`config.mk`:
```
export PLATFORM = asap7
export DESIGN_NAME = if_fetch_stage
export DESIGN_NICKNAME = d
export VERILOG_FILES = /design/src/rtl/fetch_pkg.sv /design/src/rtl/branch_predictor.sv /design/src/rtl/if_fetch_stage.sv
export SDC_FILE = /design/constraint.sdc
export NUM_CORES = 2
export LEC_CHECK = 0
export ABC_AREA = 1
export BUFFER_PORTS_ARGS = -buffer_cell BUFx4_ASAP7_75t_R
export CAP_MARGIN = 10
export CORE_ASPECT_RATIO = 0.9
export CORE_MARGIN = 1
export CORE_UTILIZATION = 63
export CORNER = WC
export CTS_CLUSTER_SIZE = 24
export DETAILED_ROUTE_END_ITERATION = 10
export HOLD_SLACK_MARGIN = 2.0
export PLACE_DENSITY = 0.82
export RECOVER_POWER = 100
export SETUP_SLACK_MARGIN = 50.0
export SYNTH_ARGS = -nofsm -noshare
export SYNTH_HDL_FRONTEND = slang
export SYNTH_SLANG_ARGS = --single-unit
```
`constraint.sdc`:
```
# times in ps, capacitances in fF
create_clock -name clk -period 6720 [get_ports clk]
set_input_delay 336 -clock clk [delete_from_list [all_inputs] [get_ports clk]]
set_output_delay 336 -clock clk [all_outputs]
set_load 1 [all_outputs]
```
`src/rtl/fetch_pkg.sv`:
```
// Shared definitions for the instruction-fetch stage: counter encodings,
// PC increment and the branch-predictor entry layout.
package fetch_pkg;

    // 2-bit saturating branch counter
    typedef enum logic [1:0] {
        SNT = 2'b00,
        WNT = 2'b01,
        WT  = 2'b10,
        ST  = 2'b11
    } ctr_t;

    localparam logic [31:0] PC_STEP = 32'd4;

    // Tags are stored in a field wide enough for the smallest index width;
    // unused upper bits stay zero.
    localparam int TAG_FIELD_W = 30;

    typedef struct packed {
        logic                   valid;
        logic [TAG_FIELD_W-1:0] tag;
        logic [31:0]            target;
        ctr_t                   ctr;
    } bht_entry_t;

    // Saturating counter step towards the resolved outcome
    function automatic ctr_t ctr_step(input ctr_t cur, input logic taken);
        ctr_t res;
        res = cur;
        if (taken) begin
            case (cur)
                SNT:     res = WNT;
                WNT:     res = WT;
                default: res = ST;
            endcase
        end else begin
            case (cur)
                ST:      res = WT;
                WT:      res = WNT;
                default: res = SNT;
            endcase
        end
        return res;
    endfunction

endpackage

```
`src/rtl/branch_predictor.sv`:
```
// Direct-mapped branch history table plus branch target buffer.
// Lookup is purely combinational; updates are written at the clock edge,
// so a same-cycle lookup of the entry being updated sees the old contents.
module branch_predictor
    import fetch_pkg::*;
#(
    parameter int IDX_W = 4
) (
    input  logic        clk,
    input  logic        reset,
    input  logic [29:0] lookup_word,
    output logic        hit_take,
    output logic [31:0] hit_target,
    input  logic        update_en,
    input  logic [29:0] update_word,
    input  logic        update_taken,
    input  logic [31:0] update_target
);

    localparam int ENTRIES = 1 << IDX_W;

    bht_entry_t entries [ENTRIES];

    logic [IDX_W-1:0]       lookup_idx;
    logic [TAG_FIELD_W-1:0] lookup_tag;
    logic [IDX_W-1:0]       update_idx;
    logic [TAG_FIELD_W-1:0] update_tag;
    bht_entry_t             lookup_entry;

    // Split word addresses into index and zero-extended tag
    always_comb begin
        lookup_idx = lookup_word[IDX_W-1:0];
        lookup_tag = {{IDX_W{1'b0}}, lookup_word[29:IDX_W]};
        update_idx = update_word[IDX_W-1:0];
        update_tag = {{IDX_W{1'b0}}, update_word[29:IDX_W]};
    end

    // Combinational prediction for the word currently being fetched
    always_comb begin
        lookup_entry = entries[lookup_idx];
        hit_take     = lookup_entry.valid &&
                       (lookup_entry.tag == lookup_tag) &&
                       (lookup_entry.ctr inside {WT, ST});
        hit_target   = lookup_entry.target;
    end

    generate
        for (genvar gi = 0; gi < ENTRIES; gi++) begin : g_entry
            // Per-entry state: taken outcomes (re)allocate the entry,
            // not-taken outcomes only age the counter.
            always_ff @(posedge clk or posedge reset) begin
                if (reset) begin
                    entries[gi].valid  <= 1'b0;
                    entries[gi].tag    <= '0;
                    entries[gi].target <= '0;
                    entries[gi].ctr    <= WNT;
                end else if (update_en && (update_idx == IDX_W'(gi))) begin
                    entries[gi].ctr <= ctr_step(entries[gi].ctr, update_taken);
                    if (update_taken) begin
                        entries[gi].valid  <= 1'b1;
                        entries[gi].tag    <= update_tag;
                        entries[gi].target <= update_target;
                    end
                end
            end
        end
    endgenerate

endmodule

```
`src/rtl/if_fetch_stage.sv`:
```
// Instruction-fetch stage: owns the PC, drives the instruction-memory
// address and redirects on EX mispredicts, ID jumps and predicted-taken
// branches.
module if_fetch_stage
    import fetch_pkg::*;
#(
    parameter int          BHT_IDX_W = 4,
    parameter logic [31:0] RESET_PC  = 32'h0
) (
    input  logic        clk,
    input  logic        reset,
    input  logic        EX_stall,
    input  logic        ID_branch,
    input  logic [31:0] ID_jump_target,
    input  logic        EX_branch,
    input  logic        EX_zero,
    input  logic        EX_pred_take,
    input  logic [31:0] EX_pc,
    input  logic [31:0] EX_branch_target,
    output logic [31:0] inst_mem_read_addr,
    output logic        IF_take
);

    logic [31:0] pc_reg;
    logic [31:0] pc_next;
    logic        mispredict;
    logic        update_en;
    logic [29:0] update_word;
    logic        pred_take;
    logic [31:0] pred_target;

    // Resolution signals; EX_pc is branch+4, so the branch word is one less.
    // A stalled EX stage must not train the predictor, even on a mispredict.
    always_comb begin
        mispredict  = EX_branch && (EX_zero != EX_pred_take);
        update_en   = EX_branch && !EX_stall;
        update_word = EX_pc[31:2] - 30'd1;
    end

    branch_predictor #(
        .IDX_W (BHT_IDX_W)
    ) u_predictor (
        .clk           (clk),
        .reset         (reset),
        .lookup_word   (pc_reg[31:2]),
        .hit_take      (pred_take),
        .hit_target    (pred_target),
        .update_en     (update_en),
        .update_word   (update_word),
        .update_taken  (EX_zero),
        .update_target (EX_branch_target)
    );

    // Next-PC priority: mispredict > stall > ID jump > prediction > +4
    always_comb begin
        pc_next = pc_reg + PC_STEP;
        if (mispredict) begin
            pc_next = EX_zero ? EX_branch_target : EX_pc;
        end else if (EX_stall) begin
            pc_next = pc_reg;
        end else if (ID_branch) begin
            pc_next = ID_jump_target;
        end else if (pred_take) begin
            pc_next = pred_target;
        end
    end

    // Program counter register
    always_ff @(posedge clk or posedge reset) begin
        if (reset) begin
            pc_reg <= RESET_PC;
        end else begin
            pc_reg <= pc_next;
        end
    end

    assign inst_mem_read_addr = pc_reg;
    assign IF_take            = pred_take;

endmodule

```
After elaboration in Yosys (flattened, before gate mapping):

Cells that the tools add are included.

* register bits: 1008
* latch bits: 0
* memory bits (writable): 0
* ROM bits: 0
* memories: 0

* $add $sub $neg: 2
* multiply operators: 0
* divide/modulo/power cells: 0
* order comparisons: 1
* equal/unequal tests: 68
* shift operators: 0
* mux-type cells: 56
* bitwise operators: 1
* reduce and logical (&&, ||, !) cells: 55

Operator list (number)
* $bmux W65 S4: 1
* $mux W32: 5
* $mux W65: 2
* $pmux W2 S2: 32
* $eq A2 B2 Y1 const B: 34
* $add A32 B3 Y32 const B: 1
* $eq A2 B1 Y1 const B: 16
* $eq A4 B4 Y1 const B: 8
* $logic_not A2 Y1: 16
* $mux W2: 16
* $reduce_and A2 Y1: 16
* $eq A30 B26 Y1: 1
* $sub A30 B1 Y30 const B: 1
* $logic_and A1 B1 Y1: 20
* $eq A4 B3 Y1 const B: 4
* $eq A4 B2 Y1 const B: 2
* $ge A5 B5 Y1 const B: 1
* $not A4 Y5: 1
* $eq A4 B1 Y1 const B: 1
* $logic_not A4 Y1: 1
* $ne A2 B1 Y1 const B: 1
* $reduce_bool A2 Y1: 1
* $logic_not A1 Y1: 1
* $ne A1 B1 Y1: 1

Longest topological paths before layout:

* word-level depth: 11
* mapped depth: 20
* depth with buffers taken out: 17

Hierarchy:

From an unflattened synthesis, not the netlist that was laid out.

* cells, all modules: 6178
* area, all modules: 847.958 sq um

By module, submodules not included
* branch_predictor: times used 1, cells an instance 5603, area each 782.990 sq um
* if_fetch_stage: times used 1, cells an instance 575, area each 64.968 sq um

Worst setup path after synthesis:

No wires, ideal clock.

* path kind: in2reg
* start point: input port EX_pc[3]
* end point: register u_predictor.entries[1034] in the netlist's numbering
* library setup time: 37.0 ps
* arrival: 846.0 ps
* required time: 6683.0 ps
* setup slack: 5837.0 ps
* stages on the path: 14
* path buffers: 2
* cells stage by stage: BUFx3 -> INVx3 -> NAND2x2 -> OR3x2 -> NOR2x2 -> NAND3x1 -> NOR3x1 -> NAND3x1 -> NOR3x1 -> NAND3x1 -> NOR2x1 -> XNOR2x2 -> BUFx6f -> AOI21x1

* cells in the longest elaborated chain, start to end: 4

Ends and longest elaborated chain
* start: declaration: RTL line if_fetch_stage.sv:18 `input logic [31:0] EX_pc,`
* $sub A30 B1 Y30 (*): RTL line if_fetch_stage.sv:37 `update_word = EX_pc[31:2] - 30'd1;`
* $logic_not A4 Y1: RTL line branch_predictor.sv:57 `end else if (update_en && (update_idx == IDX_W'(gi))) begin`
* $logic_and A1 B1 Y1: RTL line branch_predictor.sv:57
* $reduce_and A2 Y1 (no source line)
* end: declaration: RTL line branch_predictor.sv:22 `bht_entry_t entries [ENTRIES];`

Mark *: on every way between the ends. The rest lies on a longest branch, timed or not.
A chain may end at the register's enable or synchronous reset.

Final worst setup path:

* start point: register pc_reg[3], in the netlist inst_mem_read_addr[3]
* end point: output port IF_take

* cells in the longest elaborated chain, start to end: 7

Ends and longest elaborated chain
* start: declaration: RTL line if_fetch_stage.sv:24 `logic [31:0] pc_reg;`
* start signal: assignment: RTL line if_fetch_stage.sv:73 `pc_reg <= pc_next;`
* $not A4 Y5 (implied by the code) (*): RTL line branch_predictor.sv:40 `lookup_entry = entries[lookup_idx];`
* $bmux W65 S4 (*): RTL line branch_predictor.sv:40
* $mux W65 (implied by the code) (*) (2 in a row): RTL line branch_predictor.sv:40
* $eq A30 B26 Y1 / $eq A2 B2 Y1 (equally long branches): RTL line branch_predictor.sv:42, branch_predictor.sv:43
* $logic_and A1 B1 Y1 / $reduce_bool A2 Y1 (equally long branches): RTL line branch_predictor.sv:41, branch_predictor.sv:43
* $logic_and A1 B1 Y1 (*): RTL line branch_predictor.sv:42 `(lookup_entry.tag == lookup_tag) &&`
* end: declaration: RTL line if_fetch_stage.sv:21 `output logic IF_take`

Mark *: on every way between the ends. The rest lies on a longest branch, timed or not. The select of a mux whose other input is x is not followed.

==> flow_summary_export.csv <==
group,metric,value,unit
sta,fmax,460,MHz
clocking,root_buffer,"BUFx8",
logic_synthesis,synth_seq_area_share,0.450,
logic_synthesis,async_flop_share,1.00,
clocking,htreeDepth,2,
worst_setup_path,crit_chain,"BUFx2 > INVx1 > BUFx2 > OAI21x1 > INVx1 > OAI21x1 > AOI21x1 > OAI21x1 > NAND2x1 > NOR2x1 > NAND2x1 > NOR2x1 > NAND2x1 > NOR2x1 > BUFx4",
pwr,p_sw,155,uW
worst_setup_path,crit_path_end_kind,"output port",
sta,slew_violations,2192,
global_routing,grt_max_degree,87,
worst_setup_path,crit_slowest_cell,"INVx1",
logic_synthesis,synth_area_leaders,"DFFASRHQNx1 (45%), AO21x1 (11%), NOR2x1 (11%), AOI21x1 (4.8%), OAI21x1 (4.4%)",
floorplan,start_util,0.635,
drt,wl_m4,4.28,mm
cells_and_area,seq_area,382,sq um
worst_setup_path,worst-path-max-fanout,64,
worst_setup_path,crit_buf_inv,5,
clocking,cts_resized,0,
pwr,finalPower,447,uW
floorplan,die_area,1500,sq um
worst_setup_path,start_kind,"flop",
pwr,peakVddDrop,0.237,mV
floorplan,ios,136,
logic_synthesis,synth_cell_types,44,
floorplan,die_x,40.7,microns
sta,finClkSkew,19.2,ps
drt,drt-vias-per-instance,8.50,
drt,drcViolationCount,0,
pwr,switching_share,0.348,
placement,place_hpwl,14.3,mm
drt,routedWlPerCell,3.10,microns
logic_synthesis,yosysWarnings,1,
drt,wl,22.9,mm
cells_and_area,multi_input_area,396,sq um
worst_setup_path,criticalPathCategory,"reg -> out",
worst_setup_path,slowest_delay,422,ps
clocking,postCtsHoldBufs,0,
placement,port_buffers,135,
clocking,cts_tree,"built",
outcome,violations,"max-capacitance violations, max-slew violations",
worst_setup_path,crit_family,"buffers and inverters",
drt,routed-wl-m3,11.4,mm
sta,finalCritPeriodShare,0.324,
cells_and_area,antenna_cells,0,
global_routing,grt_pass1_wl,33.4,mm
placement,dpl.cell_count,7300,
sta,setup_violations,0,
pwr,clockPowerShare,0.237,
logic_synthesis,synth_seq_cells,1008,
clocking,cts_buffer_depth,3,
drt,m2_length,6.30,mm
global_routing,grt_util_all_layers,0.180,
cells_and_area,drive_above_1_share,0.112,
cells_and_area,syn_to_final_growth,7.04,%
worst_setup_path,ff2ff_setup_slack,4794,ps
pwr,comb_power_share,0.357,
pwr,seqPwrFrac,0.406,
sta,fin_tns_setup,0,ps
logic_synthesis,synth_area_leader_cell,"DFFASRHQNx1",
pwr,p_leak,7.67,uW
logic_synthesis,synth_area,849,sq um
floorplan,core,1340,sq um
logic_synthesis,ys.flop_type,"DFFASRHQNx1",
pwr,cellInternalPower,284,uW
drt,vias,62900,
placement,gp_congestion,0.622,
sta,fin_ws,4544,ps
drt,first_pass_iters,6,
sta,tightestPinTransition,777,ps
run,max-cap-violations,1,
global_routing,gr-total-overflow,0,
drt,maxUsedRoutingLayer,"M7",
worst_hold_path,min_path_type,"reg -> reg",
clocking,postCtsSetupBuffers,0,
logic_synthesis,synth_top_area_share,0.450,
sta,period_minus_slack,2176,ps
drt,drt_iter0_drc,1973,
clocking,path_clk_slew,27,ps
floorplan,die_height,36.8,microns
worst_setup_path,worstPathArrival,1840,ps
placement,post-place-ws,5297,ps
global_routing,grt_pass1_vias,54200,
clocking,insertion_delay,164,ps
sta,maxSlewHeadroom,-1.43,
pwr,power.density,492,nW/um^2
logic_synthesis,netlist_instances,6244,
sta,hold_viol_final,0,
cells_and_area,fin_cells,7401,
floorplan,core.rowCount,128,
outcome,status,"complete, but fails checks",
cells_and_area,final_util,0.680,
clocking,cts_buffers,55,
logic_synthesis,syn_area_per_cell,0.136,sq um
cells_and_area,fillers,6867,
drt,antenna_left,0,
clocking,clock-sinks,1008,
sta,rsz0062_at_grt,"no",
cells_and_area,layout.nets,7139,
worst_setup_path,cp.required,6384,ps
-- cells by family (layout without fill, tap and decap cells) --
group           Yosys count  after routing  share of synthesized area
flops                  1008           1008                      0.450
buf+inv                1180           1009                     0.0824
simple gates           1852           1852                      0.197
other cells               1           1008                  0.0000515
fa+ha+maj                19             19                    0.00294
compound gates         2143           2143                      0.260
xor+xnor                 41             41                    0.00775
-- power by group through the flow --
stage / Combinational, uW / Sequential [uW] / Clock [uW]
final: 159 / 181 / 106
after global routing: 165 / 183 / 109
after CTS: 155 / 181 / 105
after detailed placement: 155 / 183 / 0
after global placement: 153 / 183 / 0
after floorplan: 136 / 190 / 0
-- metal layers --
layer	global-route usage	up-vias
M2	0.418	34300
M3	0.377	6936
M1	-	21100
M7	0.00196	-
M6	0	4
M5	0.0411	20
M4	0.0467	621
-- area by class of cell --
| class | instances | area share |
|---|---|---|
| Inverter | 654 | 0.0321 |
| Clock inverter | 14 | 0.00128 |
| Clock buffer | 87 | 0.0249 |
| Multi-Input combinational cell | 4055 | 0.436 |
| Tap cell | 321 | 0.0103 |
| Timing Repair Buffer | 254 | 0.0259 |
| Sequential cell | 1008 | 0.421 |
| Tie cell | 1008 | 0.0485 |
-- final timing paths --
kind / cells past startpoint / end / startpoint
min in group asynchronous: 2 / u_predictor.entries[264]$_DFFE_PP0P_ / reset
setup / recovery: 15 / IF_take / inst_mem_read_addr[3]$_DFFE_PP0P_
hold / removal: 1 / u_predictor.entries[714]$_DFFE_PP0P_ / u_predictor.entries[714]$_DFFE_PP0P_
max in group asynchronous: 6 / u_predictor.entries[687]$_DFFE_PP0P_ / reset
setup reg to reg: 17 / inst_mem_read_addr[22]$_DFFE_PP0P_ / inst_mem_read_addr[3]$_DFFE_PP0P_
hold reg to reg: 1 / u_predictor.entries[714]$_DFFE_PP0P_ / u_predictor.entries[714]$_DFFE_PP0P_
-- worst register-to-register path: stages (launching register included) --
cell	delay, ps
DFFASRHQNx1	141
BUFx2	161
INVx1	429
BUFx2	340
OAI21x1	121
AOI21x1	31
OAI21x1	22
NAND2x1	48
OAI21x1	29
NOR2x1	29
NAND2x1	21
NOR2x1	28
NAND2x1	39
NOR2x1	125
BUFx2	193
AND2x2	92
OAI21x1	18
AOI21x1	24
-- cell usage in the layout (no fill, tap or decap), types with 89 or more instances in the layout --
cell	instances
NAND2x1	294
NOR2x1	1042
AND3x1	280
AOI21x1	346
AO21x1	1074
BUFx2	89
AND2x2	110
OA21x2	186
OAI21x1	320
DFFASRHQNx1	1008
BUFx4	134
TIEHIx1	1008
INVx1	649
-- per-stage QoR --
step           instance area (sq um)  hold WS [ps]
6_report                         909          84.4
5_1_grt                          909          86.6
4_1_cts                          911          82.8
3_5_place_dp                     887          82.4
3_3_place_gp                     887          82.3
2_1_floorplan                    893          78.0
-- sequential cells by signal, summed over array words and instances (netlist names) --
signal,count
inst_mem_read_addr,32
u_predictor.entries,976
-- synth_stat cells (5+ instances only) --
library cell / n
AND2x2: 110
AND3x1: 280
AND5x1: 7
AO21x1: 1074
AO221x1: 84
AO22x1: 13
AO32x1: 23
AOI211x1: 7
AOI21x1: 346
AOI22x1: 12
BUFx2: 437
BUFx3: 49
BUFx4: 6
BUFx4f: 16
BUFx5: 7
BUFx6f: 10
DFFASRHQNx1: 1008
INVx1: 648
MAJx2: 19
NAND2x1: 293
NAND3x1: 41
NOR2x1: 1040
NOR2x2: 5
NOR3x1: 12
OA211x2: 35
OA21x2: 186
OA22x2: 24
OAI21x1: 320
OAI22x1: 16
OR2x2: 14
OR3x1: 39
XOR2x2: 38
Power figures use the tool's default switching activity.
